$ cat src/rtl/axi_rd_pkg.sv
// Shared types and AXI constants for the burst read master.
package axi_rd_pkg;

   typedef enum logic [2:0] {
      ST_IDLE,
      ST_ADDR,
      ST_DATA,
      ST_DRAIN,
      ST_DONE
   } state_t;

   localparam logic [1:0] AXI_BURST_INCR = 2'b01;

   localparam logic [1:0] AXI_RESP_OKAY   = 2'b00;
   localparam logic [1:0] AXI_RESP_EXOKAY = 2'b01;
   localparam logic [1:0] AXI_RESP_SLVERR = 2'b10;
   localparam logic [1:0] AXI_RESP_DECERR = 2'b11;

   // Bit positions inside err_code.
   localparam int unsigned ERR_RESP    = 0;
   localparam int unsigned ERR_RLAST   = 1;
   localparam int unsigned ERR_TIMEOUT = 2;

   // AXI size encoding: log2 of bytes per beat.
   function automatic logic [2:0] axi_size(input int unsigned data_w);
      return 3'($clog2(data_w / 8));
   endfunction

endpackage

$ cat src/rtl/axi_rd_skid_buf.sv
// Two-entry registered valid/ready buffer carrying {last, data}.
module axi_rd_skid_buf
   import axi_rd_pkg::*;
#(
   parameter int unsigned DATA_W = 32
) (
   input  logic              clk,
   input  logic              rst,
   input  logic [DATA_W-1:0] in_data,
   input  logic              in_last,
   input  logic              in_valid,
   output logic              in_ready,
   output logic [DATA_W-1:0] out_data,
   output logic              out_last,
   output logic              out_valid,
   input  logic              out_ready,
   output logic              full,
   output logic              empty
);

   logic [DATA_W:0] mem [2];
   logic            wr_ptr;
   logic            rd_ptr;
   logic [1:0]      count;
   logic            push;
   logic            pop;

   assign full      = (count == 2'd2);
   assign empty     = (count == 2'd0);
   assign in_ready  = ~full;
   assign out_valid = ~empty;
   assign push      = in_valid & ~full;
   assign pop       = out_valid & out_ready;
   assign {out_last, out_data} = mem[rd_ptr];

   // Pointer and occupancy tracking; reset flushes the buffer.
   always_ff @(posedge clk) begin
      if (rst) begin
         wr_ptr <= 1'b0;
         rd_ptr <= 1'b0;
         count  <= 2'd0;
      end else begin
         if (push) wr_ptr <= ~wr_ptr;
         if (pop)  rd_ptr <= ~rd_ptr;
         count <= count + {1'b0, push} - {1'b0, pop};
      end
   end

   // Storage; contents are don't-care while empty.
   always_ff @(posedge clk) begin
      if (push) mem[wr_ptr] <= {in_last, in_data};
   end

endmodule

$ cat src/rtl/axi_burst_read_master.sv
// AXI4 INCR burst read master streaming beats out through a skid buffer.
module axi_burst_read_master
   import axi_rd_pkg::*;
#(
   parameter int unsigned ADDR_W  = 12,
   parameter int unsigned DATA_W  = 32,
   parameter int unsigned MAX_LEN = 16,
   parameter int unsigned TIMEOUT = 64,
   localparam int unsigned LEN_W  = $clog2(MAX_LEN + 1)
) (
   input  logic              clk,
   input  logic              rst,
   input  logic              start,
   input  logic [ADDR_W-1:0] req_addr,
   input  logic [LEN_W-1:0]  req_len,
   output logic              busy,
   output logic              done,
   output logic              err,
   output logic [2:0]        err_code,
   output logic [DATA_W-1:0] out_data,
   output logic              out_last,
   output logic              out_valid,
   input  logic              out_ready,
   output logic [ADDR_W-1:0] m_axi_araddr,
   output logic [7:0]        m_axi_arlen,
   output logic [2:0]        m_axi_arsize,
   output logic [1:0]        m_axi_arburst,
   output logic [3:0]        m_axi_arcache,
   output logic              m_axi_arlock,
   output logic [2:0]        m_axi_arprot,
   output logic              m_axi_arvalid,
   input  logic              m_axi_arready,
   input  logic [DATA_W-1:0] m_axi_rdata,
   input  logic [1:0]        m_axi_rresp,
   input  logic              m_axi_rlast,
   input  logic              m_axi_rvalid,
   output logic              m_axi_rready
);

   localparam int unsigned BYTES = DATA_W / 8;
   localparam int unsigned TMO_W = $clog2(TIMEOUT + 1);

   state_t            state, state_nxt;
   logic [ADDR_W-1:0] addr_q;
   logic [LEN_W-1:0]  len_q;
   logic [LEN_W-1:0]  beat_cnt;
   logic [TMO_W-1:0]  tmo_cnt;
   logic [2:0]        err_q;
   logic              bad_req_q;

   logic [31:0]       addr_ext;
   logic [31:0]       end_off;
   logic              req_legal;
   logic              ar_hs;
   logic              r_hs;
   logic              beat_is_final;
   logic              burst_end;
   logic              tmo_hit;
   logic              sb_full;
   logic              sb_empty;
   logic              sb_in_ready;

   // Request legality: non-zero, within MAX_LEN, and inside one 4 KB page.
   always_comb begin
      addr_ext  = 32'(req_addr);
      end_off   = {20'b0, addr_ext[11:0]} + (32'(req_len) * BYTES);
      req_legal = (req_len != '0) && (32'(req_len) <= MAX_LEN) && (end_off <= 32'd4096);
   end

   assign ar_hs         = m_axi_arvalid & m_axi_arready;
   assign r_hs          = m_axi_rvalid & m_axi_rready;
   assign beat_is_final = (beat_cnt == len_q - LEN_W'(1));
   assign burst_end     = r_hs & (m_axi_rlast | beat_is_final);
   assign tmo_hit       = ((state == ST_ADDR) || (state == ST_DATA)) &&
                          (tmo_cnt == TMO_W'(TIMEOUT - 1)) && !(ar_hs || r_hs);

   // State register.
   always_ff @(posedge clk) begin
      if (rst) state <= ST_IDLE;
      else     state <= state_nxt;
   end

   // Next-state and control outputs.
   always_comb begin
      state_nxt     = state;
      busy          = 1'b0;
      done          = 1'b0;
      m_axi_arvalid = 1'b0;
      m_axi_rready  = 1'b0;
      case (state)
         ST_IDLE: begin
            if (start) state_nxt = req_legal ? ST_ADDR : ST_DONE;
         end
         ST_ADDR: begin
            busy          = 1'b1;
            m_axi_arvalid = 1'b1;
            if (ar_hs)        state_nxt = ST_DATA;
            else if (tmo_hit) state_nxt = ST_DRAIN;
         end
         ST_DATA: begin
            busy         = 1'b1;
            m_axi_rready = sb_in_ready;
            if (burst_end || tmo_hit) state_nxt = ST_DRAIN;
         end
         ST_DRAIN: begin
            busy = 1'b1;
            if (sb_empty) state_nxt = ST_DONE;
         end
         ST_DONE: begin
            done      = 1'b1;
            state_nxt = ST_IDLE;
         end
         default: state_nxt = ST_IDLE;
      endcase
   end

   // Request capture, beat/timeout counters and sticky error bits.
   always_ff @(posedge clk) begin
      if (rst) begin
         addr_q    <= '0;
         len_q     <= '0;
         beat_cnt  <= '0;
         tmo_cnt   <= '0;
         err_q     <= '0;
         bad_req_q <= 1'b0;
      end else begin
         if ((state == ST_IDLE) && start) begin
            addr_q    <= req_addr;
            len_q     <= req_len;
            beat_cnt  <= '0;
            tmo_cnt   <= '0;
            err_q     <= '0;
            bad_req_q <= ~req_legal;
         end
         if ((state == ST_ADDR) || (state == ST_DATA)) begin
            if (ar_hs || r_hs) tmo_cnt <= '0;
            else               tmo_cnt <= tmo_cnt + TMO_W'(1);
            if (tmo_hit) err_q[ERR_TIMEOUT] <= 1'b1;
         end
         if (r_hs) begin
            beat_cnt <= beat_cnt + LEN_W'(1);
            if (m_axi_rresp != AXI_RESP_OKAY)   err_q[ERR_RESP]  <= 1'b1;
            if (m_axi_rlast != beat_is_final)   err_q[ERR_RLAST] <= 1'b1;
         end
      end
   end

   // AR channel fields are only driven while the address phase is active.
   always_comb begin
      m_axi_araddr  = '0;
      m_axi_arlen   = '0;
      m_axi_arsize  = '0;
      m_axi_arburst = '0;
      if (state == ST_ADDR) begin
         m_axi_araddr  = addr_q;
         m_axi_arlen   = 8'(len_q - LEN_W'(1));
         m_axi_arsize  = axi_size(DATA_W);
         m_axi_arburst = AXI_BURST_INCR;
      end
   end

   assign m_axi_arcache = '0;
   assign m_axi_arlock  = 1'b0;
   assign m_axi_arprot  = '0;

   assign err_code = err_q;
   assign err      = (state == ST_DONE) && (bad_req_q || (err_q != '0));

   axi_rd_skid_buf #(
      .DATA_W (DATA_W)
   ) u_skid (
      .clk       (clk),
      .rst       (rst),
      .in_data   (m_axi_rdata),
      .in_last   (m_axi_rlast | beat_is_final),
      .in_valid  (m_axi_rvalid & (state == ST_DATA)),
      .in_ready  (sb_in_ready),
      .out_data  (out_data),
      .out_last  (out_last),
      .out_valid (out_valid),
      .out_ready (out_ready),
      .full      (sb_full),
      .empty     (sb_empty)
   );

   logic unused_full;
   assign unused_full = sb_full;

endmodule

$ cat config.mk
export PLATFORM = ihp-sg13g2
export DESIGN_NAME = axi_burst_read_master
export DESIGN_NICKNAME = d
export VERILOG_FILES = /design/src/rtl/axi_rd_pkg.sv /design/src/rtl/axi_rd_skid_buf.sv /design/src/rtl/axi_burst_read_master.sv
export SDC_FILE = /design/constraint.sdc
export NUM_CORES = 1
export LEC_CHECK = 0
export ABC_AREA = 1
export BUFFER_PORTS_ARGS = -buffer_cell sg13g2_buf_2
export CORE_MARGIN = 22
export CORE_UTILIZATION = 53
export DETAILED_ROUTE_END_ITERATION = 12
export GPL_ROUTABILITY_DRIVEN = 0
export GPL_TIMING_DRIVEN = 1
export PLACE_DENSITY = 0.81
export RECOVER_POWER = 50
export SYNTH_ARGS = -nofsm -noshare
export SYNTH_HDL_FRONTEND = slang
export SYNTH_HIERARCHICAL = 1
export SYNTH_SLANG_ARGS = --single-unit
$ cat constraint.sdc
create_clock -name clk -period 2.4 [get_ports clk]
set_clock_uncertainty 0.15 [all_clocks]
set_input_delay 0.48 -clock clk [delete_from_list [all_inputs] [get_ports clk]]
set_output_delay 0.48 -clock clk [all_outputs]
set_load 0.02 [all_outputs]
* Word-level counts from Yosys, hierarchy flattened
Memories as Yosys holds them, arrays and structs flattened. A register that Yosys moved wholly into a read port is not among the register bits.
Index checks and enable logic that the tools add are counted.
** Storage, ports and cells
- Bits in registers :: 40
- Memory bits (writable) :: 66
- Bits of input ports :: 58
- Output and inout port bits :: 75
- Memories :: 1
** Cells by class
- Add/sub/neg operators :: 7
- Order comparisons :: 2
- Eq/ne operators :: 12
- Multiplexer cells :: 30
- Bitwise gates (word level) :: 12
- Reduce and logical (&&, ||, !) cells :: 20
** Memory list
- u_skid.mem :: depth 2, bits a word 33, rd ports 1, clocked after memory_dff 1, wr ports 1, line axi_rd_skid_buf.sv:21 : logic [DATA_W:0] mem [2];
** Operator list (count)
- 2-to-1 mux 3 bit :: 7
- 2-to-1 mux 7 bit :: 3
- adder 12 x 7 -> 13 bit :: 1
- <= comparator 13 bit (second input constant) :: 1
- 2-to-1 mux 1 bit :: 13
- 2-to-1 mux 12 bit :: 1
- one-hot mux 3 bit (4 select lines) :: 1
- 2-to-1 mux 5 bit :: 2
- 2-to-1 mux 8 bit :: 1
- adder 7 x 1 -> 7 bit (second input constant) :: 1
- == test 7 x 6 -> 1 bit (second input constant) :: 1
- bitwise AND 1 bit :: 6
- == test 3 x 2 -> 1 bit (second input constant) :: 2
- logical AND 1 bit :: 6
- nonzero test 2 bit :: 3
- subtractor 5 x 1 -> 6 bit (second input constant) :: 1
- adder 5 x 1 -> 5 bit (second input constant) :: 1
- == test 5 bit :: 1
- <= comparator 5 bit (second input constant) :: 1
- inverter 1 bit :: 5
- nonzero test 5 bit :: 1
- subtractor 5 x 1 -> 5 bit (second input constant) :: 1
- logical OR 1 bit :: 4
- 2-to-1 mux 2 bit :: 2
- other kinds (16) :: 17

* Longest topological paths before layout
Gate-level depths: netlist (run 1).
- Word-level depth :: 10
- Depth in mapped cells :: 16
- Depth with buffers taken out :: 15

* Modules after synthesis
The synthesis (run 1) kept the hierarchy.
** Modules (own cells, without submodules)
- axi_rd_skid_buf :: times used 1, cells an instance 323, area each 5882.3 µm², seq. area each 3478.2 µm²
- axi_burst_read_master :: times used 1, cells an instance 315, area each 4075.1 µm², seq. area each 1763.6 µm²

* Least setup slack after synthesis (run 1)
No wires, ideal clock.
- Path kind :: flip-flop to output port
- Start :: reg state[2]
- End :: out m_axi_arlen[6]
- Arrival :: 1.080 ns
- Path slack :: 0.690 ns
- Cell stages (with the launch flop) :: 7
- Path buffers :: 1
- Path through :: dfrbpq_1 -> inv_2 -> nand2_1 -> nor2_2 -> inv_1 -> nor3_1 -> buf_1
** Between the ends
- Longest elaborated chain between the ends :: 2
** Ends and longest elaborated chain
- start: declaration :: line axi_burst_read_master.sv:43 : state_t state, state_nxt;
- start signal: assignment :: line axi_burst_read_master.sv:80 : else state <= state_nxt;
- == test 3 x 1 -> 1 bit :: line axi_burst_read_master.sv:154 : if (state == ST_ADDR) begin
- 2-to-1 mux 8 bit :: line axi_burst_read_master.sv:154
- end: declaration :: line axi_burst_read_master.sv:25 : output logic [7:0] m_axi_arlen,
Every way passes these cells.

* Final worst setup path (run 1)
- Start :: reg state[0]
- End :: out m_axi_arlen[7]
Same word-level chain as after synthesis.

==> results of run 1 <==
## metrics by stage
| stage | worst slack [ps] | instances |
|---|---|---|
| 5_1_grt | 189 | 891 |
| 6_report | 340 | 891 |
| 3_5_place_dp | 584 | 869 |
| 4_1_cts | 330 | 891 |
| 3_3_place_gp | 692 | 869 |
| 2_1_floorplan | 690 | 752 |
## flip-flops by register name, summed over array words and instances (netlist names), named ones only
signal	cells
state	3
bad_req_q	1
u_skid/mem	66
u_skid/wr_ptr	1
beat_cnt	5
addr_q	12
u_skid/count	2
tmo_cnt	7
err_code	3
len_q	5
u_skid/rd_ptr	1
## per-layer routing
layer	vias up	GRT usage [%]	part of all wire (%)
Metal1	2494	-	-
Metal2	2061	20.1	55
Metal3	63	12.2	44
Metal4	0	0	1.6
Metal5	-	0	0
## worst register-to-register path, stage by stage (launching register included)
cell	delay [ps]
dfrbpq_1	240
inv_1	70
nor3_1	130
inv_1	70
nor2b_1	130
inv_1	80
a21oi_1	140
nand2_1	170
buf_1	180
buf_1	150
buf_1	160
o21ai_1	120
## power by group through the flow
stage	logic [mW]	clock network, mW	registers (mW)
global placement	1.90	0	3.41
detailed placement	1.96	0	3.43
finish	1.91	0.928	3.40
global route	2.11	1.02	3.44
CTS	1.97	0.958	3.40
floorplan	1.36	0	3.35
## area by class of cell
class,instances,area [um2],area share (%)
clock inverter,5,27.2,0.225
clock buffer,17,392,3.25
inverter,82,452,3.74
multi-input combinational,405,3770,31.2
sequential,107,5240,43.4
timing repair buffer,157,1330,11.0
tie,118,856,7.09
## worst paths after layout
check	end	slack [ps]	cells after the start
hold reg to reg	addr_q[0]	140	2
setup reg to reg	u_skid/mem[0][22]	470	11
setup / recovery	m_axi_arlen[7]	340	6
hold / removal	addr_q[0]	140	2
==> flow_metrics.py, run 1 <==
metrics = {
    "route": {
        "drcViolationCount": 0,
        "drtPass1Iterations": 4,
        "wl_metal2_um": 10400,
        "num_vias": 4618,
        "wl_um": 19000,
        "ant_nets": 0,
        "wl_metal4_um": 313,
        "wl_metal3_um": 8310,
        "wl_per_cell_um": 21.3,
        "routed_via_density": 5.18,
        "drt_iter0_drc": 242,
    },
    "floorplan": {
        "die_w_um": 181,
        "io_pins": 133,
        "tap_cells": 0,
        "die_y_um": 181,
        "start_util_pct": 53.5,
        "core.rowCount": 36,
        "core-area_um2": 18600,
        "dieArea_um2": 32800,
    },
    "synthesis": {
        "avgSynthCellArea_um2": 15.6,
        "synthesis.area_um2": 9950,
        "syn_inst": 637,
        "synth.yosys.warnings": 4,
    },
    "placed_design": {
        "io_buffers": 121,
        "place_hpwl_um": 15900,
        "dpl_cell_area_um2": 11700,
    },
    "outcome": {
        "violations": "fanout limit",
        "status": "finished with violations",
    },
    "clocking": {
        "cts_max_path_buffers": 2,
        "clock-sinks": 107,
        "ctsResizeCount": 0,
        "clockRootBuffer": "buf_4",
        "cts_buffers": 17,
        "clock_latency_ps": 340,
        "cts_tree": "done",
        "cts_hold_buf": 0,
        "cts_setup_buffers": 0,
        "path_clk_slew_ps": 40,
        "h-tree-depth": 4,
    },
    "critical_path": {
        "slowest_delay_ps": 220,
        "critPathSlowestCell": "dfrbpq_1",
        "cp_cell_sequence": "nand2_1, nor2_2, inv_1, buf_1, nor3_1, buf_2",
        "critPathBufInv": 3,
        "critical_path.startpoint": "state[0]",
        "critical_path.max_fanout": 7,
        "worstSetupStartpointType": "flop",
        "cp.arrival_ps": 1430,
        "cp.required_ps": 1770,
        "r2r-start": "state[1]",
        "worstSetupPathType": "reg2out",
        "cpLargestDelayFamily": "buffers and inverters",
        "end_kind": "output port",
    },
    "global_routing": {
        "grt_pass1_wl_um": 29800,
        "track_usage_pct": 7.85,
        "grt_max_degree": 17,
        "antenna_found_initial": 0,
        "grt-ovfl-total": 0,
        "grt_pass1_vias": 4745,
    },
    "cells_and_area": {
        "layout-drive-gt1-share_pct": 15.3,
        "diodes": 0,
        "final_cell_mix": "107 x dfrbpq_1, 107 x tiehi, 106 x buf_2",
        "final_area_um2": 12100,
        "final_util_pct": 64.9,
        "fillers": 954,
        "area_delta_synth_final_pct": 21.3,
        "fin_nets": 946,
    },
    "sta": {
        "rsz0062_at_grt": "no",
        "setup-violations-final": 0,
        "hold_violations": 0,
        "drv_slew": 0,
        "drv_fanout": 1,
        "worst_pin_slew_ps": 293,
        "fmaxAchievable_mhz": 486,
        "min_period_over_period_pct": 85.8,
        "finalSetupTns_ps": 0,
        "timing.hold.ws_ps": 143,
        "fin_crit_ps": 2060,
        "slew_headroom_pct": 88.3,
    },
    "power": {
        "ir_drop_uv": 8790,
        "total_power_mw": 6.23,
        "leakage_nw": 469,
        "seqPwrFrac_pct": 54.5,
        "swShare_pct": 28.3,
        "p_clk_share_pct": 14.9,
        "p_switching_mw": 1.76,
        "power_frac_comb_pct": 30.6,
        "p_int_mw": 4.47,
        "power.density_nw_per_um2": 516,
    },
    "hold_path": {
        "holdCritStartpoint": "addr_q[0]",
        "hold_path_class": "reg2reg",
    },
    "job": {
        "maxCapViolCount": 0,
    },
}
Power figures use the tool's default switching activity.
==> inputs of run 2 (changes only) <==
--- a/config.mk
+++ b/config.mk
@@ -8,11 +8,11 @@
 export ABC_AREA = 1
 export BUFFER_PORTS_ARGS = -buffer_cell sg13g2_buf_2
 export CORE_MARGIN = 22
-export CORE_UTILIZATION = 53
+export CORE_UTILIZATION = 48
 export DETAILED_ROUTE_END_ITERATION = 12
 export GPL_ROUTABILITY_DRIVEN = 0
 export GPL_TIMING_DRIVEN = 1
-export PLACE_DENSITY = 0.81
+export PLACE_DENSITY = 0.75
 export RECOVER_POWER = 50
 export SYNTH_ARGS = -nofsm -noshare
 export SYNTH_HDL_FRONTEND = slang
==> flow_metrics.py, run 2 (same netlist as run 1, synthesis figures left out) <==
metrics = {
    "route": {
        "wl_um": 19500,
        "wl_metal3_um": 8310,
        "ant_nets": 0,
        "drt_iter0_drc": 158,
        "routed_via_density": 5.09,
        "drtPass1Iterations": 4,
        "wl_metal2_um": 10900,
        "wl_metal4_um": 290,
        "drcViolationCount": 0,
        "wl_per_cell_um": 21.8,
        "top_layer": "Metal4",
        "num_vias": 4552,
    },
    "power": {
        "leakage_nw": 538,
        "power.density_nw_per_um2": 548,
        "ir_drop_uv": 7980,
    },
    "placed_design": {
        "io_buffers": 121,
        "place_ws_ps": 606,
        "place_hpwl_um": 16000,
    },
    "clocking": {
        "clock-sinks": 107,
        "h-tree-depth": 4,
        "ctsResizeCount": 0,
        "clockRootBuffer": "buf_8",
        "cts_setup_buffers": 0,
        "clock_latency_ps": 290,
        "cts_max_path_buffers": 2,
        "cts_hold_buf": 0,
        "cts_tree": "done",
        "cts_buffers": 17,
        "path_clk_slew_ps": 30,
    },
    "critical_path": {
        "end_kind": "output port",
        "critical_path.max_fanout": 8,
        "critPathSlowestCell": "dfrbpq_1",
        "cp_cell_sequence": "nand2_1, nor2_2, inv_1, buf_1, buf_1, nor2_1, buf_2",
        "cp.required_ps": 1770,
        "slowest_delay_ps": 230,
        "cp.arrival_ps": 1400,
        "worstSetupStartpointType": "flop",
        "critical_path.most_common_cell": "buf_1",
        "worstSetupPathType": "reg2out",
    },
    "cells_and_area": {
        "diodes": 0,
        "area_delta_synth_final_pct": 25.1,
        "fin_nets": 949,
        "largest_reg_flops": 66,
        "largest_register": "u_skid/mem",
        "final_cell_mix": "107 x dfrbpq_1, 107 x tiehi, 105 x buf_2",
        "layout-drive-gt1-share_pct": 15.1,
        "fillers": 1090,
        "reg_top3": "u_skid/mem: 66 flops, addr_q: 12 flops, tmo_cnt: 7 flops",
    },
    "sta": {
        "hold_violations": 0,
        "setup_ws_ps": 369,
        "drv_fanout": 1,
        "drv_slew": 0,
        "worst_pin_slew_ps": 289,
        "min_period_over_period_pct": 84.6,
        "finalSetupTns_ps": 0,
        "fmaxAchievable_mhz": 492,
        "slew_headroom_pct": 88.5,
        "fin_crit_ps": 2030,
        "setup-violations-final": 0,
        "rsz0062_at_grt": "no",
    },
    "global_routing": {
        "grt_max_degree": 17,
        "grt_pass1_wl_um": 31000,
        "grt-ovfl-total": 0,
        "grt_pass1_vias": 4934,
        "track_usage_pct": 7.43,
        "antenna_found_initial": 0,
    },
    "outcome": {
        "violations": "fanout limit",
        "status": "finished with violations",
    },
    "floorplan": {
        "core.rowCount": 37,
        "start_util_pct": 49.6,
        "die_y_um": 188,
        "die_w_um": 188,
        "core-area_um2": 20100,
        "io_pins": 133,
        "tap_cells": 0,
        "dieArea_um2": 35300,
    },
    "hold_path": {
        "hold_path_class": "reg2reg",
    },
    "job": {
        "maxCapViolCount": 0,
    },
}
-- run 2: cell types whose count changed in the layout (fill, tap and decap cells not counted) --
cell and change:
buf_16 +16, buf_8 -15, buf_1 +4, buf_2 -1, buf_4 -1
-- run 2: worst max-delay path, delay by kind of cell, from the launching register on --
| kind | cells | cell delay (ps) |
|---|---|---|
| buffers and inverters | 4 | 540 |
| and+or+nand+nor | 3 | 330 |
| DFF | 1 | 230 |
-- run 2: worst paths after layout --
kind | startpoint | to | slack (ps) | cells past startpoint
worst max-delay path | state[0] | m_axi_arlen[2] | 370 | 7
worst min register to register | u_skid/mem[0][7] | u_skid/mem[0][7] | 140 | 2
worst max register to register | state[1] | u_skid/mem[1][27] | 540 | 10
worst min-delay path | u_skid/mem[0][7] | u_skid/mem[0][7] | 140 | 2
-- run 2: cell type report --
class / instances / area, um2 / share of cell area [%]
Timing Repair Buffer: 160 / 1350 / 10.9
Sequential cell: 107 / 5240 / 42.1
Tie cell: 118 / 856 / 6.88
Multi-Input combinational cell: 405 / 3770 / 30.3
Clock buffer: 17 / 749 / 6.02
Inverter: 82 / 452 / 3.63
Clock inverter: 5 / 27.2 / 0.219
-- run 2: metal layers --
metal	vias to the layer above	GRT usage (%)
Metal1	2497	-
Metal2	1999	18.7
Metal3	56	11.8
Metal4	0	0.100
Metal5	-	0
-- run 2: metrics by stage --
| step | cells | hold WS, ps | total power [mW] | util, % | area, um2 |
|---|---|---|---|---|---|
| CTS | 894 | 135 | 6.92 | 62.4 | 12500 |
| global placement | 872 | 124 | 5.32 | 58.5 | 11700 |
| detailed placement | 872 | 131 | 5.39 | 58.5 | 11700 |
| finish | 894 | 136 | 6.82 | 62.0 | 12500 |
| floorplan | 752 | 112 | 4.71 | - | 10800 |
| global route | 894 | 144 | 7.17 | 62.0 | 12500 |
-- run 2: power by group --
group	switching (mW)	internal (mW)
logic	1.13	0.778
clock network	0.505	1.00
registers	0.213	3.19
==> inputs of run 3 (changes only) <==
--- a/config.mk
+++ b/config.mk
@@ -5,14 +5,14 @@
 export SDC_FILE = /design/constraint.sdc
 export NUM_CORES = 1
 export LEC_CHECK = 0
-export ABC_AREA = 1
+export ABC_AREA = 0
 export BUFFER_PORTS_ARGS = -buffer_cell sg13g2_buf_2
 export CORE_MARGIN = 22
 export CORE_UTILIZATION = 48
 export DETAILED_ROUTE_END_ITERATION = 12
 export GPL_ROUTABILITY_DRIVEN = 0
 export GPL_TIMING_DRIVEN = 1
-export PLACE_DENSITY = 0.75
+export PLACE_DENSITY = 0.78
 export RECOVER_POWER = 50
 export SYNTH_ARGS = -nofsm -noshare
 export SYNTH_HDL_FRONTEND = slang
==> constraint.sdc (replaced) <==
create_clock -name clk -period 1.7 [get_ports clk]
set_clock_uncertainty 0.15 [all_clocks]
set_input_delay 0.34 -clock clk [delete_from_list [all_inputs] [get_ports clk]]
set_output_delay 0.34 -clock clk [all_outputs]
set_load 0.02 [all_outputs]
==> flow_metrics.py, run 3 <==
metrics = {
    "route": {
        "drtPass1Iterations": 4,
        "wl_per_cell_um": 25.6,
        "drt_iter0_drc": 169,
        "drcViolationCount": 0,
        "ant_nets": 0,
        "num_vias": 4120,
        "routed_via_density": 5.41,
        "wl_um": 19500,
    },
    "job": {
        "maxCapViolCount": 0,
    },
    "floorplan": {
        "core-area_um2": 20000,
        "dieArea_um2": 35000,
        "core.rowCount": 37,
        "start_util_pct": 49.2,
        "die_w_um": 187,
        "io_pins": 133,
        "die_y_um": 187,
        "tap_cells": 0,
    },
    "clocking": {
        "h-tree-depth": 4,
        "cts_buffers": 17,
        "clock-sinks": 107,
        "clock_latency_ps": 290,
        "clockRootBuffer": "buf_8",
        "cts_max_path_buffers": 2,
        "path_clk_slew_ps": 30,
        "cts_tree": "done",
    },
    "cells_and_area": {
        "largest_register": "u_skid/mem",
        "area_delta_synth_final_pct": 27.2,
        "layout-drive-gt1-share_pct": 21.1,
        "final_area_um2": 12500,
        "largest_reg_flops": 66,
        "layout_commonest_cell": "buf_2",
        "final_cell_mix": "122 x buf_2, 107 x tiehi, 105 x dfrbpq_1",
        "diodes": 0,
        "reg_top3": "u_skid/mem: 66 flops, addr_q: 12 flops, tmo_cnt: 7 flops",
        "fin_nets": 817,
        "seq_area_um2": 5250,
        "fillers": 1004,
        "multi_input_area_um2": 4150,
    },
    "global_routing": {
        "grt_pass1_wl_um": 30400,
        "antenna_found_initial": 0,
        "grt-ovfl-total": 0,
        "grt_max_degree": 17,
        "track_usage_pct": 7.45,
        "grt_pass1_vias": 4430,
    },
    "synthesis": {
        "syn_inst": 503,
        "synth_top_area_cell": "dfrbpq_1",
        "synth_xor_area_share_pct": 2.51,
        "yosysSeqAreaShare_pct": 53.3,
        "synth.area.mux_share_pct": 19.2,
        "yosys.area_share.simple_pct": 14.5,
        "synth-compound-area-share_pct": 5.92,
        "synth.yosys.warnings": 4,
        "synth_comb_area_leader": "multiplexers",
        "ys_ff_latch": 107,
        "synth_cell_types": 38,
        "synth.most_common_cell": "dfrbpq_1",
        "ys.flop_type": "dfrbpq_1",
        "synthesis.area_um2": 9840,
        "synth_top_area_share_pct": 53.3,
        "yosys-top-cells-count": "107 x dfrbpq_1, 101 x mux2_1, 51 x nand2_1",
        "synthTopCellsByArea": "dfrbpq_1 53%, mux2_1 19%, nand2_1 3.8%",
        "avgSynthCellArea_um2": 19.6,
    },
    "sta": {
        "drv_slew": 0,
        "slew_headroom_pct": 89.1,
        "min_period_over_period_pct": 97.3,
        "fmaxAchievable_mhz": 605,
        "setup-violations-final": 0,
        "worst_pin_slew_ps": 274,
        "fin_crit_ps": 1650,
        "drv_fanout": 1,
        "finalSetupTns_ps": 0,
        "hold_violations": 0,
    },
    "placed_design": {
        "io_buffers": 121,
        "place_hpwl_um": 15700,
        "dpl_cell_area_um2": 11700,
    },
    "critical_path": {
        "cp.required_ps": 1210,
        "worstSetupPathType": "reg2out",
        "cp.arrival_ps": 1160,
        "end_kind": "output port",
        "worstSetupStartpointType": "flop",
        "critical_path.max_fanout": 5,
    },
    "power": {
        "ir_drop_uv": 5010,
        "leakage_nw": 546,
        "power.density_nw_per_um2": 756,
    },
    "outcome": {
        "status": "finished with violations",
        "violations": "fanout limit",
    },
    "hold_path": {
        "hold_path_class": "in2reg",
    },
}
-- run 3: cell types whose count changed in the layout (fill, tap and decap cells not counted), sizes merged, moves of 12 or more --
cell,change
mux2,+71
nand2,-48
nor2,-48
a21oi,-31
o21ai,-50
inv,-70
nor2b,-12
and2,+19
-- run 3: critical path, stage by stage, from the launching register on --
cell,delay [ps]
dfrbpq_1,210
nor2b_2,130
nand2b_1,100
buf_4,110
buf_1,110
a21oi_1,90
buf_2,120
-- run 3: cell type report --
| cell class | count | area share (%) |
|---|---|---|
| clock buffers | 17 | 5.99 |
| inverters | 12 | 0.580 |
| multi-input cells | 342 | 33.1 |
| flip-flops and latches | 107 | 41.9 |
| clock inverters | 5 | 0.217 |
| repair buffers | 161 | 11.3 |
| tie cells | 118 | 6.84 |
-- run 3: path summary, 6_finish.rpt --
| path | from | end | slack (ps) | cells after the start |
|---|---|---|---|---|
| max | state[0] | m_axi_arlen[2] | 50 | 6 |
| min | req_addr[9] | addr_q[9] | 80 | 3 |
| max reg2reg | u_skid/count[0] | state[1] | 110 | 6 |
| min reg2reg | addr_q[4] | addr_q[4] | 150 | 2 |
-- run 3: stage by stage --
stage / instances / util, % / total power [mW] / worst slack (ps) / hold WS [ps]
after floorplan: 618 / - / 6.49 / 36.9 / 127
after global placement: 738 / 58.6 / 7.23 / 56.2 / 138
after CTS: 761 / 62.6 / 9.54 / 2.38 / 58.3
final: 762 / 62.6 / 9.46 / 46.1 / 84.8
after detailed placement: 738 / 58.6 / 7.34 / -39.8 / 145
after global routing: 762 / 62.6 / 9.86 / -10.2 / 56.3
-- run 3: logic make-up (layout without fill, tap and decap cells) --
| kind of cell | after synthesis | count (layout) |
|---|---|---|
| other cells | 3 | 118 |
| xor+xnor | 17 | 17 |
| flops | 107 | 107 |
| compound gates | 59 | 59 |
| mux | 104 | 104 |
| simple gates | 162 | 162 |
| buf+inv | 51 | 195 |
-- run 3: metal layers --
metal   wire [um]  track usage (%)
Metal2      10800             19.5
Metal3       8340             11.3
Metal4        354           0.0505
Metal5          0                0
-- run 3: power breakdown --
part	switching [mW]	internal [mW]	total [mW]
clock	0.738	1.42	2.15
combinational	1.23	1.21	2.45
sequential	0.309	4.55	4.86
-- run 3: what timing repair did --
action                     4_1_cts  5_1_grt
resized for setup                2        7
hold buffers                     0        0
hold endpoints to repair         0        0
setup buffers                    1        1
setup endpoints to repair       16       21
